===== src/rtl/spw_rx_char_decoder.sv =====
// SpaceWire receive character decoder.
//
// Turns a recovered serial bit stream (one bit per rx_bit_valid strobe, LSB first) into the
// receive status inputs of the link-state FSM. It also delivers decoded N-chars and time codes.
//
// Ports:
//   pclk, reset        system clock, synchronous active-high reset
//   rx_enable          low flushes to HUNT and clears status (data outputs hold)
//   rx_bit_valid       one-cycle strobe qualifying rx_bit
//   rx_bit             received line bit
//   rx_got_bit         registered copy of an accepted rx_bit_valid
//   rx_got_null        level, set on the first NULL since enable
//   rx_got_fct         pulse per FCT that is not part of a NULL
//   rx_got_nchar       pulse per data char, EOP or EEP; rx_nchar_data valid with it
//   rx_nchar_data      [8] = control; data 0x000-0x0FF, EOP 0x100, EEP 0x101
//   rx_got_time_code   pulse per ESC+data; rx_time_out valid with it
//   rx_time_out        last time code received
//   rx_error           sticky parity / escape / disconnect error
//
// Configuration macro: SPW_RX_PARITY_CHECK_EN. When defined, an odd-parity failure sends the
// decoder to ERROR; when undefined, parity is not checked and decoding continues.
//
// Control codes are given in line order (first body bit written first):
// FCT = 0,0  EOP = 0,1  EEP = 1,0  ESC = 1,1.
module spw_rx_char_decoder #(
    parameter int unsigned DISCONNECT_CYCLES = 85
) (
    input  logic       pclk,
    input  logic       reset,
    input  logic       rx_enable,
    input  logic       rx_bit_valid,
    input  logic       rx_bit,
    output logic       rx_got_bit,
    output logic       rx_got_null,
    output logic       rx_got_fct,
    output logic       rx_got_nchar,
    output logic [8:0] rx_nchar_data,
    output logic       rx_got_time_code,
    output logic [7:0] rx_time_out,
    output logic       rx_error
);

    localparam int unsigned IdleW = $clog2(DISCONNECT_CYCLES + 1);

    typedef enum logic [2:0] {StHunt, StParity, StFlag, StBody, StError} state_e;

    state_e           state_q, state_d;
    logic [5:0]       hunt_q, hunt_d;   // the leading don't-care bit of the NULL is not stored
    logic [6:0]       body_q, body_d;   // eighth body bit is taken straight from rx_bit
    logic             acc_q, acc_d;     // XOR of the previous character's body bits
    logic             par_q, par_d;
    logic             ctrl_q, ctrl_d;
    logic [2:0]       cnt_q, cnt_d;
    logic             esc_q, esc_d;
    logic             armed_q, armed_d;
    logic [IdleW-1:0] idle_q, idle_d;

    logic       got_bit_d, got_null_d, got_fct_d, got_nchar_d, got_tc_d, error_d;
    logic [8:0] nchar_data_d;
    logic [7:0] time_out_d;

    logic [7:0] body_shift;
    logic [1:0] ctrl_code;
    logic       parity_bad;

    assign body_shift = {rx_bit, body_q};
    // Written in line order: first received control bit is the left digit.
    assign ctrl_code  = {body_shift[6], body_shift[7]};

`ifdef SPW_RX_PARITY_CHECK_EN
    assign parity_bad = ~(acc_q ^ par_q ^ rx_bit);
`else
    logic unused_parity;
    assign unused_parity = acc_q ^ par_q;
    assign parity_bad    = 1'b0;
`endif

    always_comb begin
        state_d      = state_q;
        hunt_d       = hunt_q;
        body_d       = body_q;
        acc_d        = acc_q;
        par_d        = par_q;
        ctrl_d       = ctrl_q;
        cnt_d        = cnt_q;
        esc_d        = esc_q;
        armed_d      = armed_q;
        idle_d       = idle_q;
        got_bit_d    = 1'b0;
        got_fct_d    = 1'b0;
        got_nchar_d  = 1'b0;
        got_tc_d     = 1'b0;
        got_null_d   = rx_got_null;
        error_d      = rx_error;
        nchar_data_d = rx_nchar_data;
        time_out_d   = rx_time_out;

        if (!rx_enable) begin
            state_d    = StHunt;
            hunt_d     = '0;
            body_d     = '0;
            acc_d      = 1'b0;
            par_d      = 1'b0;
            ctrl_d     = 1'b0;
            cnt_d      = '0;
            esc_d      = 1'b0;
            armed_d    = 1'b0;
            idle_d     = '0;
            got_null_d = 1'b0;
            error_d    = 1'b0;
        end else if (state_q != StError) begin
            if (rx_bit_valid) begin
                got_bit_d = 1'b1;
                armed_d   = 1'b1;
                idle_d    = '0;
                case (state_q)
                    StHunt: begin
                        hunt_d = {hunt_q[4:0], rx_bit};
                        // ESC (parity ignored) followed by FCT, oldest bit on the left
                        if ({hunt_q, rx_bit} == 7'b1110100) begin
                            got_null_d = 1'b1;
                            acc_d      = 1'b0;
                            state_d    = StParity;
                        end
                    end
                    StParity: begin
                        par_d   = rx_bit;
                        state_d = StFlag;
                    end
                    StFlag: begin
                        if (parity_bad) begin
                            state_d = StError;
                            error_d = 1'b1;
                        end else begin
                            ctrl_d  = rx_bit;
                            cnt_d   = '0;
                            acc_d   = 1'b0;
                            state_d = StBody;
                        end
                    end
                    StBody: begin
                        body_d = body_shift[7:1];
                        acc_d  = acc_q ^ rx_bit;
                        cnt_d  = cnt_q + 3'd1;
                        if (cnt_q == (ctrl_q ? 3'd1 : 3'd7)) begin
                            state_d = StParity;
                            if (ctrl_q) begin
                                case (ctrl_code)
                                    2'b00: begin
                                        if (esc_q) esc_d = 1'b0;   // NULL: no pulse
                                        else       got_fct_d = 1'b1;
                                    end
                                    2'b11: begin
                                        if (esc_q) begin
                                            state_d = StError;
                                            error_d = 1'b1;
                                        end else begin
                                            esc_d = 1'b1;
                                        end
                                    end
                                    default: begin       // EOP / EEP
                                        if (esc_q) begin
                                            state_d = StError;
                                            error_d = 1'b1;
                                        end else begin
                                            got_nchar_d  = 1'b1;
                                            nchar_data_d = {1'b1, 7'd0, ctrl_code == 2'b10};
                                        end
                                    end
                                endcase
                            end else if (esc_q) begin
                                esc_d      = 1'b0;
                                got_tc_d   = 1'b1;
                                time_out_d = body_shift;
                            end else begin
                                got_nchar_d  = 1'b1;
                                nchar_data_d = {1'b0, body_shift};
                            end
                        end
                    end
                    default: ;
                endcase
            end else if (armed_q) begin
                // A bit in the same cycle clears the counter, so only idle cycles count here.
                if (idle_q == IdleW'(DISCONNECT_CYCLES - 1)) begin
                    state_d = StError;
                    error_d = 1'b1;
                end
                if (idle_q != IdleW'(DISCONNECT_CYCLES)) idle_d = idle_q + 1'b1;
            end
        end
    end

    always_ff @(posedge pclk) begin
        if (reset) begin
            state_q          <= StHunt;
            hunt_q           <= '0;
            body_q           <= '0;
            acc_q            <= 1'b0;
            par_q            <= 1'b0;
            ctrl_q           <= 1'b0;
            cnt_q            <= '0;
            esc_q            <= 1'b0;
            armed_q          <= 1'b0;
            idle_q           <= '0;
            rx_got_bit       <= 1'b0;
            rx_got_null      <= 1'b0;
            rx_got_fct       <= 1'b0;
            rx_got_nchar     <= 1'b0;
            rx_nchar_data    <= '0;
            rx_got_time_code <= 1'b0;
            rx_time_out      <= '0;
            rx_error         <= 1'b0;
        end else begin
            state_q          <= state_d;
            hunt_q           <= hunt_d;
            body_q           <= body_d;
            acc_q            <= acc_d;
            par_q            <= par_d;
            ctrl_q           <= ctrl_d;
            cnt_q            <= cnt_d;
            esc_q            <= esc_d;
            armed_q          <= armed_d;
            idle_q           <= idle_d;
            rx_got_bit       <= got_bit_d;
            rx_got_null      <= got_null_d;
            rx_got_fct       <= got_fct_d;
            rx_got_nchar     <= got_nchar_d;
            rx_nchar_data    <= nchar_data_d;
            rx_got_time_code <= got_tc_d;
            rx_time_out      <= time_out_d;
            rx_error         <= error_d;
        end
    end

endmodule


===== config.mk =====
export PLATFORM = ihp-sg13g2
export DESIGN_NAME = spw_rx_char_decoder
export DESIGN_NICKNAME = d
export VERILOG_FILES = /design/src/rtl/spw_rx_char_decoder.sv
export SDC_FILE = /design/constraint.sdc
export NUM_CORES = 1
export LEC_CHECK = 0
export ABC_AREA = 1
export BUFFER_PORTS_ARGS = -buffer_cell sg13g2_buf_4
export CAP_MARGIN = 20
export CORE_MARGIN = 20
export CORE_UTILIZATION = 58
export CTS_BUF_LIST = sg13g2_buf_8 sg13g2_buf_16
export CTS_CLUSTER_DIAMETER = 40
export CTS_CLUSTER_SIZE = 8
export DETAILED_ROUTE_END_ITERATION = 7
export MAX_ROUTING_LAYER = Metal4
export PLACE_DENSITY = 0.81
export SYNTH_ARGS = -nofsm -noshare
export SYNTH_HDL_FRONTEND = slang
export SYNTH_SLANG_ARGS = --single-unit

===== constraint.sdc =====
create_clock -name pclk -period 1.55 [get_ports pclk]
set_input_delay 0.155 -clock pclk [delete_from_list [all_inputs] [get_ports pclk]]
set_output_delay 0.155 -clock pclk [all_outputs]
set_load 0.1 [all_outputs]

==> results of run 1 <==
[layout make-up]
| class | instances | share of cell area |
|---|---|---|
| Tie cell | 52 | 0.0656 |
| Timing Repair Buffer | 43 | 0.0883 |
| Inverter | 37 | 0.0369 |
| Clock inverter | 4 | 0.00378 |
| Sequential cell | 52 | 0.443 |
| Clock buffer | 9 | 0.0369 |
| Multi-Input combinational cell | 215 | 0.326 |
[layout by cell type (no fill, tap or decap), drive strengths merged]
master  Yosys  layout
buf        12      52
a22oi       3       3
dfrbpq     52      52
nor2b       7       7
o21ai      20      20
a21o        2       2
nand3      28      28
nand2      59      59
and2        1       1
inv        37      41
xnor2       1       1
nor2       41      41
tiehi       1      52
nand2b      6       6
nor3        8       8
nand4       1       1
a21oi      38      38
[registers in the layout (all words and copies together) (netlist names), 3 cells and up]
| register | flops |
|---|---|
| rx_nchar_data | 9 |
| rx_time_out | 8 |
| body_q | 7 |
| idle_q | 7 |
| hunt_q | 6 |
| cnt_q | 3 |
| state_q | 3 |
[Yosys cell counts (all sizes together)]
cell type and n:
nand2 59, dfrbpq 52, nor2 41, a21oi 38
inv 37, nand3 28, o21ai 20, buf 12
nor3 8, nor2b 7, nand2b 6, a22oi 3
a21o 2, and2 1, nand4 1, tiehi 1
xnor2 1
[cells by family (layout without fill, tap and decap cells)]
group,after synthesis,in the layout,share of synthesized area
compound gates,63,63,0.122
xor+xnor,1,1,0.00304
buf+inv,49,93,0.0729
flops,52,52,0.533
other cells,1,52,0.00152
simple gates,151,151,0.267
[per-layer routing]
layer,vias up,GRT usage,share of wire
Metal5,-,-,0
Metal4,0,0,0.023
Metal3,36,0.0953,0.41
Metal2,916,0.178,0.57
Metal1,1210,-,-
[power breakdown]
group	total [mW]	internal [mW]	switching, mW
combinational	0.109	0.0312	0.0773
clock	0.757	0.435	0.322
sequential	1.84	1.83	0.00623
total	2.71	2.30	0.406
[metrics by stage]
| step | instances | hold slack [ps] | cell area (um^2) | worst slack [ps] |
|---|---|---|---|---|
| floorplan | 368 | 266 | 5150 | 383 |
| global placement | 399 | 276 | 5520 | 254 |
| detailed placement | 399 | 289 | 5520 | 167 |
| CTS | 412 | 157 | 5760 | 133 |
| global route | 412 | 160 | 5760 | 30.1 |
| finish | 412 | 167 | 5760 | 134 |
[worst register-to-register path, stage delays in order, from the launching register on]
cell and delay [ps]:
dfrbpq_1 220, inv_1 130, nor2_1 100, nand2_1 90
nand2_1 90, nand2_2 80, nor2_2 100, and2_1 230
buf_1 160, nor2_2 50, nor2_2 50
[worst max-delay path by stage]
stage | startpoint | end | depth (start not counted) | slack, ps
after floorplan | state_q[1]$_SDFFE_PP0P_ | rx_nchar_data[0]$_SDFFE_PP0P_ | 10 | 380
after CTS | ctrl_q$_SDFFE_PP0P_ | rx_nchar_data[7]$_SDFFE_PP0P_ | 10 | 130
after detailed placement | ctrl_q$_SDFFE_PP0P_ | rx_nchar_data[7]$_SDFFE_PP0P_ | 10 | 170
after global routing | ctrl_q$_SDFFE_PP0P_ | rx_time_out[2]$_SDFFE_PP0P_ | 10 | 30
final | ctrl_q$_SDFFE_PP0P_ | rx_nchar_data[7]$_SDFFE_PP0P_ | 10 | 130
after global placement | rx_bit_valid | rx_nchar_data[8]$_SDFFE_PP0P_ | 11 | 250
==> summary.md, run 1 <==
| Metric | Value |
|---|---|
| Status | `finished, final reports clean` |
| IO Pins | `28` |
| Crit path top cell by count | `nor2_2` |
| Slew @ Worst Pin | `around 230 ps` |
| Hold EP | `rx_got_bit$_SDFF_PP0_` |
| CP max stage delay | `between 200 and 250 ps` |
| Gate Count Post-Synth | `around 320` |
| Worst path top cell family by delay | `simple AND/OR/NAND/NOR gates` |
| Reg2reg setup slack | `between 100 and 150 ps` |
| Total power | `roughly 2.7 mW` |
| Slowest stage cell, crit path | `and2_1` |
| Row cnt | `23` |
| Post-Route WL | `around 7700 um` |
| CP Capture Type | `register` |
| Synth warnings | `1` |
| Cell Chain, Critical Path | `inv_1 > nor2_1 > nand2_1 > nand2_1 > nand2_2 > nor2_2 > and2_1 > buf_1 > nor2_2 > nor2_2` |
| Crit path max fanout | `7` |
| Largest net degree at the start of global routing | `9` |
| 1st-iter DRT viols | `between 100 and 150` |
| Crit path time final | `roughly 1400 ps` |
| Metal3 wire len | `approximately 3100 um` |
| CTS sink count | `52` |
| Max-cap check violation count | `0` |
| CTS Buf Count | `9` |
| Via count | `~2.2k` |
| Starting Density | `0.609` |
| Crit Path Category | `register to register` |
| Initial antenna violation count | `0` |
| Crit Reg-Reg Endpoint | `rx_nchar_data[7]$_SDFFE_PP0P_` |
| Mapped Avg Cell Area | `15.1 um^2` |
| WL Metal2 | `4340 um` |
| Yosys reg bits | `52` |
| Power per cell area | `470 mW/mm^2` |
| R2R cell count | `10` |
| Port buffer count | `27` |
| Critical Path Start Type | `register` |
| Synth top area share | `0.533` |
| Yosys cell types | `22` |
| Peak VDD IR | `approximately 3000 uV` |
| F_max | `between 0.7 and 0.8 GHz` |
| First-pass GRT wire length | `between 10000 and 15000 um` |
| Gr ovfl total | `0` |
| Buf/Inv on CP | `2` |
| # DRC | `0` |
| Latest clock arrival within the worst-skew pair | `roughly 170 ps` |
| Well Taps | `0` |
| Register Area | `0.00255 mm^2` |
| Netlist Area Pre-Place | `~0.0048 mm^2` |
| CTS resizes | `0` |
| Register area share after synthesis | `0.533` |
| Clock buffer depth | `2` |
| Min-Delay Path Class | `input pin to register` |
| GP Congestion | `approximately 0.6` |
| Worst EP arrival | `between 1000 and 1500 ps` |
| Antenna viol nets, final | `0` |
| Total negative slack | `0 ps` |
| WL Metal4 | `175 um` |
| DR WL/cell | `~19 um` |
| Layout cell share with drive strength beyond 1 | `0.148` |
| Synthesis-to-layout area growth | `20.4%` |
| Die width | `about 130 um` |
| Fill cells | `367` |
| Clk root buf | `buf_8` |
| Multi-input gate area | `0.00188 mm^2` |
| # nets final | `415` |
| RSZ-0062 raised after global routing | `false` |
| Full die area | `roughly 0.017 mm^2` |
| Synth top area cells | `dfrbpq_1 53%, nand2_1 8.5%, a21oi_1 7.2%, nand3_1 5.3%, nor2_2 4.3%` |
| Setup Skew | `2.34 ps` |
| Core Area | `between 0.007 and 0.008 mm^2` |
| Clock-pin slew on the worst setup and hold paths | `roughly 30 ps` |
| Fin. Hold Viols | `0` |
| Leak | `about 160 nW` |
| Hold Path Cell Cnt | `3` |
| CTS tree | `built` |
| DP HPWL | `6040 um` |
| Area leader, netlist | `dfrbpq_1` |
| DRT Pass-1 Iters | `4` |
| Die Y | `around 130 um` |
| # diodes | `0` |
| GRT Total Usage | `0.0915` |
| Slew HR | `0.908` |
| Hold_buf cts | `0` |
| Crit path required time | `roughly 1600 ps` |
| Tcrit/Tclk final | `0.913` |
| Hold Crit Start | `rx_bit_valid` |
| Max-fanout violation count | `0` |
| H-tree levels | `3` |
| Setup-failing EPs final | `0` |
| R2r startpoint | `ctrl_q$_SDFFE_PP0P_` |
| Vias in the first global route | `around 2.2k` |
| Util after Layout | `0.734` |
| Setup Buffers After CTS | `0` |
| Via density | `between 5 and 6` |
| Slew Viols, Final | `0` |
Power figures use the tool's default switching activity.
==> inputs of run 2 (changes only) <==
clock period = 1.45 ns   (was 1.55 ns; I/O delays follow)
==> summary.md, run 2 (synthesis gave the netlist of run 1 again) <==
| Metric | Value |
|---|---|
| Vias in the first global route | `2242` |
| CP Capture Type | `register` |
| Inst Count DP | `between 300 and 400` |
| Slowest stage cell, crit path | `dfrbpq_1` |
| Synthesis-to-layout area growth | `20.5%` |
| 1st-iter DRT viols | `110` |
| Crit path top cell by count | `nor2_2` |
| Initial antenna violation count | `0` |
| Seq pwr share | `0.680` |
| IO Pins | `28` |
| Layout cell share with drive strength beyond 1 | `0.155` |
| Min-Delay Path Class | `input pin to register` |
| Gr ovfl total | `0` |
| Via density | `approximately 5.3` |
| CP max stage delay | `around 220 ps` |
| Final std cells w/o fill | `roughly 400` |
| Setup Skew | `about 2.0 ps` |
| Antenna viol nets, final | `0` |
| Internal power | `around 2.5 mW` |
| Slew HR | `0.900` |
| F_max | `around 0.76 GHz` |
| RSZ-0062 raised after global routing | `false` |
| Register Area | `about 0.0025 mm^2` |
| CTS sink count | `52` |
| # nets final | `between 400 and 500` |
| Crit Path Category | `register to register` |
| DP Worst Slack | `~140 ps` |
| First-pass GRT wire length | `around 13000 um` |
| Die width | `around 130 um` |
| Leak | `between 150 and 200 nW` |
| Setup Buffers After CTS | `0` |
| Well Taps | `0` |
| Sw Share | `0.150` |
| Regs by FF count | `rx_nchar_data: 9 flops, rx_time_out: 8 flops` |
| GP Congestion | `roughly 0.60` |
| Clock-pin slew on the worst setup and hold paths | `approximately 30 ps` |
| CTS Buf Count | `9` |
| DR WL/cell | `18.1 um` |
| Power per cell area | `approximately 500 mW/mm^2` |
| Status | `finished, final reports clean` |
| Core Area | `0.00785 mm^2` |
| Final worst-path setup slack | `about 140 ps` |
| CTS tree | `built` |
| H-tree levels | `3` |
| Setup-failing EPs final | `0` |
| Post-Route WL | `around 7500 um` |
| Row cnt | `23` |
| Die Y | `131 um` |
| Tcrit/Tclk final | `0.902` |
| Port buffer count | `27` |
| Clk root buf | `buf_8` |
| CTS resizes | `0` |
| Reg with most FFs | `rx_nchar_data` |
| Largest net degree at the start of global routing | `9` |
| Hold_buf cts | `0` |
| Latest clock arrival within the worst-skew pair | `roughly 170 ps` |
| Combinational share of power | `0.040` |
| Crit path max fanout | `7` |
| Commonest non-fill, non-tap cell in the layout | `nand2_1` |
| Cell Chain, Critical Path | `inv_1 > nor2_1 > nand2_1 > nand2_1 > nand2_2 > nor2_2 > and2_2 > buf_2 > nor2_2 > nor2_2` |
| DRT Pass-1 Iters | `4` |
| Multi-input gate area | `about 0.0019 mm^2` |
| Via count | `around 2.2k` |
| Crit path required time | `1500 ps` |
| Max-fanout violation count | `0` |
| Critical Path Start Type | `register` |
| Clock buffer depth | `2` |
| Clock group share of total power | `0.280` |
| Full die area | `roughly 0.017 mm^2` |
| Max reg flops | `9` |
| Worst EP arrival | `~1400 ps` |
| GRT Total Usage | `0.0875` |
| Max-cap check violation count | `0` |
| Fin. Hold Viols | `0` |
| Starting Density | `0.609` |
| DP HPWL | `5940 um` |
| Slew Viols, Final | `0` |
| Fill cells | `~380` |
| Total negative slack | `0 ps` |
| Slew @ Worst Pin | `about 250 ps` |
| Peak VDD IR | `4710 uV` |
| # diodes | `0` |
| Most frequent cells in the layout | `56 x nand2_1, 52 x dfrbpq_1, 52 x tiehi` |
| # DRC | `0` |
| Sw Pwr | `0.433 mW` |
| Crit path time final | `1310 ps` |
==> run 2: routing by layer <==
layer   GRT usage  share of wire  vias up  wire length, um
Metal3     0.0931           0.41       42             3090
Metal5          -              0        -                0
Metal4          0          0.031        0              233
Metal1          -              -     1204                -
Metal2      0.167           0.56      927             4160
==> run 2: layout make-up <==
cell class	instances	area share
Tie cell	52	0.0655
Sequential cell	52	0.442
Timing Repair Buffer	43	0.0888
Clock buffer	9	0.0369
Inverter	37	0.0369
Multi-Input combinational cell	215	0.326
Clock inverter	4	0.00378
==> run 2: power groups by stage <==
stage	logic, mW	clock network [mW]	registers (mW)
6_report	0.115	0.809	1.97
5_1_grt	0.132	0.871	1.97
4_1_cts	0.113	0.831	1.97
3_5_place_dp	0.113	0	1.99
3_3_place_gp	0.111	0	1.99
2_1_floorplan	0.0826	0	1.99
==> run 2: worst paths after layout <==
path / from / endpoint / slack [ps] / cells after the start
setup / recovery: ctrl_q$_SDFFE_PP0P_ / rx_nchar_data[3]$_SDFFE_PP0P_ / 140 / 10
hold / removal: rx_bit_valid / rx_got_bit$_SDFF_PP0_ / 170 / 3
setup reg to reg: ctrl_q$_SDFFE_PP0P_ / rx_nchar_data[3]$_SDFFE_PP0P_ / 140 / 10
hold reg to reg: idle_q[4]$_SDFFE_PP0P_ / idle_q[4]$_SDFFE_PP0P_ / 300 / 2
==> run 2: worst max-delay path, delay by kind of cell (launching register included) <==
kind          cells  cell delay (ps)
simple gates      8              710
flops             1              220
buf+inv           2              260
==> run 2: per-stage QoR <==
step / hold WS [ps] / cell area (um^2) / utilization / power (mW)
final: 168 / 5760 / 0.734 / 2.89
after global routing: 166 / 5760 / 0.734 / 2.97
after CTS: 161 / 5760 / 0.734 / 2.91
after detailed placement: 291 / 5520 / 0.704 / 2.10
after global placement: 275 / 5520 / 0.704 / 2.10
after floorplan: 266 / 5150 / - / 2.07
==> inputs of run 3 (changes only) <==
CELL_PAD_IN_SITES_DETAIL_PLACEMENT = 1   (was unset)
CELL_PAD_IN_SITES_GLOBAL_PLACEMENT = 2   (was unset)
CORE_UTILIZATION = 38   (was 58)
PLACE_DENSITY = unset   (was 0.81)
PLACE_DENSITY_LB_ADDON = 0.1   (was unset)
==> summary.md, run 3 (synthesis gave the netlist of run 1 again) <==
| Metric | Value |
|---|---|
| Slew HR | `0.892` |
| Leak | `around 360 nW` |
| Tcrit/Tclk final | `0.884` |
| Starting Density | `0.404` |
| Reg2reg setup slack | `170 ps` |
| Setup-failing EPs final | `0` |
| R2r startpoint | `ctrl_q$_SDFFE_PP0P_` |
| Full die area | `between 0.02 and 0.025 mm^2` |
| Min-Delay Path Class | `input pin to register` |
| Hold_buf cts | `0` |
| Setup Skew | `2.12 ps` |
| Hold Crit Start | `rx_bit_valid` |
| Regs by FF count | `rx_nchar_data: 9 flops, rx_time_out: 8 flops` |
| First-pass GRT wire length | `around 15000 um` |
| Synthesis-to-layout area growth | `22.2%` |
| Clk root buf | `buf_8` |
| Crit path max fanout | `7` |
| Crit path time final | `1280 ps` |
| CTS Buf Count | `9` |
| H-tree levels | `3` |
| CTS sink count | `52` |
| Slew Viols, Final | `0` |
| IO Pins | `28` |
| Post-Route WL | `8690 um` |
| Row cnt | `28` |
| Worst hold slack | `about 150 ps` |
| R2R cell count | `10` |
| F_max | `0.780 GHz` |
| DRT Pass-1 Iters | `4` |
| CP Capture Type | `register` |
| Core Area | `about 0.012 mm^2` |
| Hold Path Cell Cnt | `3` |
| GRT Total Usage | `0.0754` |
| Status | `finished, final reports clean` |
| Via density | `around 5.2` |
| Critical Path Start Type | `register` |
| 1st-iter DRT viols | `72` |
| Hold EP | `rx_got_bit$_SDFF_PP0_` |
| Power per cell area | `about 500 mW/mm^2` |
| Latest clock arrival within the worst-skew pair | `around 180 ps` |
| DR WL/cell | `just over 20 um` |
| Fin. Hold Viols | `0` |
| Worst EP arrival | `~1300 ps` |
| Crit path required time | `~1500 ps` |
| CTS tree | `built` |
| DP HPWL | `approximately 6800 um` |
| Clock buffer depth | `2` |
| Die width | `between 150 and 200 um` |
| Total negative slack | `0 ps` |
| Via count | `~2.2k` |
| Vias in the first global route | `2439` |
| Gr ovfl total | `0` |
| Max reg flops | `9` |
| GP Congestion | `~0.59` |
| # nets final | `423` |
| Commonest non-fill, non-tap cell in the layout | `nand2_1` |
| Fill cells | `844` |
| Antenna viol nets, final | `0` |
| Reg with most FFs | `rx_nchar_data` |
| Most frequent cells in the layout | `56 x nand2_1, 52 x tiehi, 51 x dfrbpq_1` |
| Max-fanout violation count | `0` |
| Initial antenna violation count | `0` |
| Largest net degree at the start of global routing | `9` |
| Die Y | `about 150 um` |
| Slew @ Worst Pin | `272 ps` |
| # diodes | `0` |
| Crit Reg-Reg Endpoint | `rx_nchar_data[3]$_SDFFE_PP0P_` |
| Well Taps | `0` |
| Layout cell share with drive strength beyond 1 | `0.157` |
| Util after Layout | `0.494` |
| RSZ-0062 raised after global routing | `false` |
| Max-cap check violation count | `0` |
| Clock-pin slew on the worst setup and hold paths | `30 ps` |
| Peak VDD IR | `6100 uV` |
| Crit Path Category | `register to register` |
| # DRC | `0` |
| Register Area | `0.00255 mm^2` |
| Multi-input gate area | `~0.0019 mm^2` |
| Port buffer count | `27` |
==> run 3: cell types whose count changed in the layout (fill, tap and decap cells not counted), sizes merged <==
cell  before  now
buf       52   60
==> run 3: worst max-delay path: stages, from the launching register on <==
cell and delay [ps]:
dfrbpq_1 230, inv_2 90, nor2_1 70, nand2_1 70
nand2_1 70, nand2_2 80, nor2_2 140, and2_2 170
buf_4 130, nor2_2 40, nor2_2 50
==> run 3: metal layers <==
| layer | track usage | vias up | routed length (um) |
|---|---|---|---|
| Metal4 | 0 | 0 | 63 |
| Metal3 | 0.0813 | 12 | 3570 |
| Metal2 | 0.143 | 969 | 5050 |
| Metal1 | - | 1221 | - |
| Metal5 | - | - | 0 |
==> run 3: final cells by class <==
class | count | share of cell area
flip-flops and latches | 52 | 0.436
multi-input cells | 215 | 0.321
repair buffers | 51 | 0.101
tie cells | 52 | 0.0646
inverters | 37 | 0.0366
clock buffers | 9 | 0.0363
clock inverters | 4 | 0.00373
==> run 3: repair_timing <==
item | CTS | global route
endpoints found under the setup margin | 0 | 14
gates resized for setup | 0 | 4
hold endpoints to repair | 0 | 0
setup buffers | 0 | 5
==> run 3: power by group <==
group,internal [mW],total (mW),switching [mW]
logic,0.0337,0.119,0.0850
clock network,0.465,0.819,0.354
registers,1.96,1.97,0.00709
total,2.46,2.91,0.446
==> run 3: worst max path at each step <==
stage / endpoint / slack (ps) / startpoint / cells past startpoint
finish: rx_nchar_data[3]$_SDFFE_PP0P_ / 170 / ctrl_q$_SDFFE_PP0P_ / 10
global route: rx_time_out[2]$_SDFFE_PP0P_ / 9 / ctrl_q$_SDFFE_PP0P_ / 10
CTS: rx_nchar_data[8]$_SDFFE_PP0P_ / 80 / ctrl_q$_SDFFE_PP0P_ / 10
floorplan: rx_nchar_data[0]$_SDFFE_PP0P_ / 280 / state_q[1]$_SDFFE_PP0P_ / 10
detailed placement: rx_nchar_data[3]$_SDFFE_PP0P_ / 100 / ctrl_q$_SDFFE_PP0P_ / 10
global placement: rx_nchar_data[2]$_SDFFE_PP0P_ / 130 / ctrl_q$_SDFFE_PP0P_ / 10
==> run 3: per-stage QoR <==
| stage | power, mW | cells | instance area, um^2 | setup slack (ps) |
|---|---|---|---|---|
| 2_1_floorplan | 2.07 | 368 | 5150 | 283 |
| 6_report | 2.91 | 420 | 5840 | 168 |
| 4_1_cts | 2.94 | 415 | 5790 | 80.5 |
| 5_1_grt | 3.00 | 420 | 5840 | 8.83 |
| 3_3_place_gp | 2.10 | 402 | 5550 | 127 |
| 3_5_place_dp | 2.10 | 402 | 5550 | 99.6 |
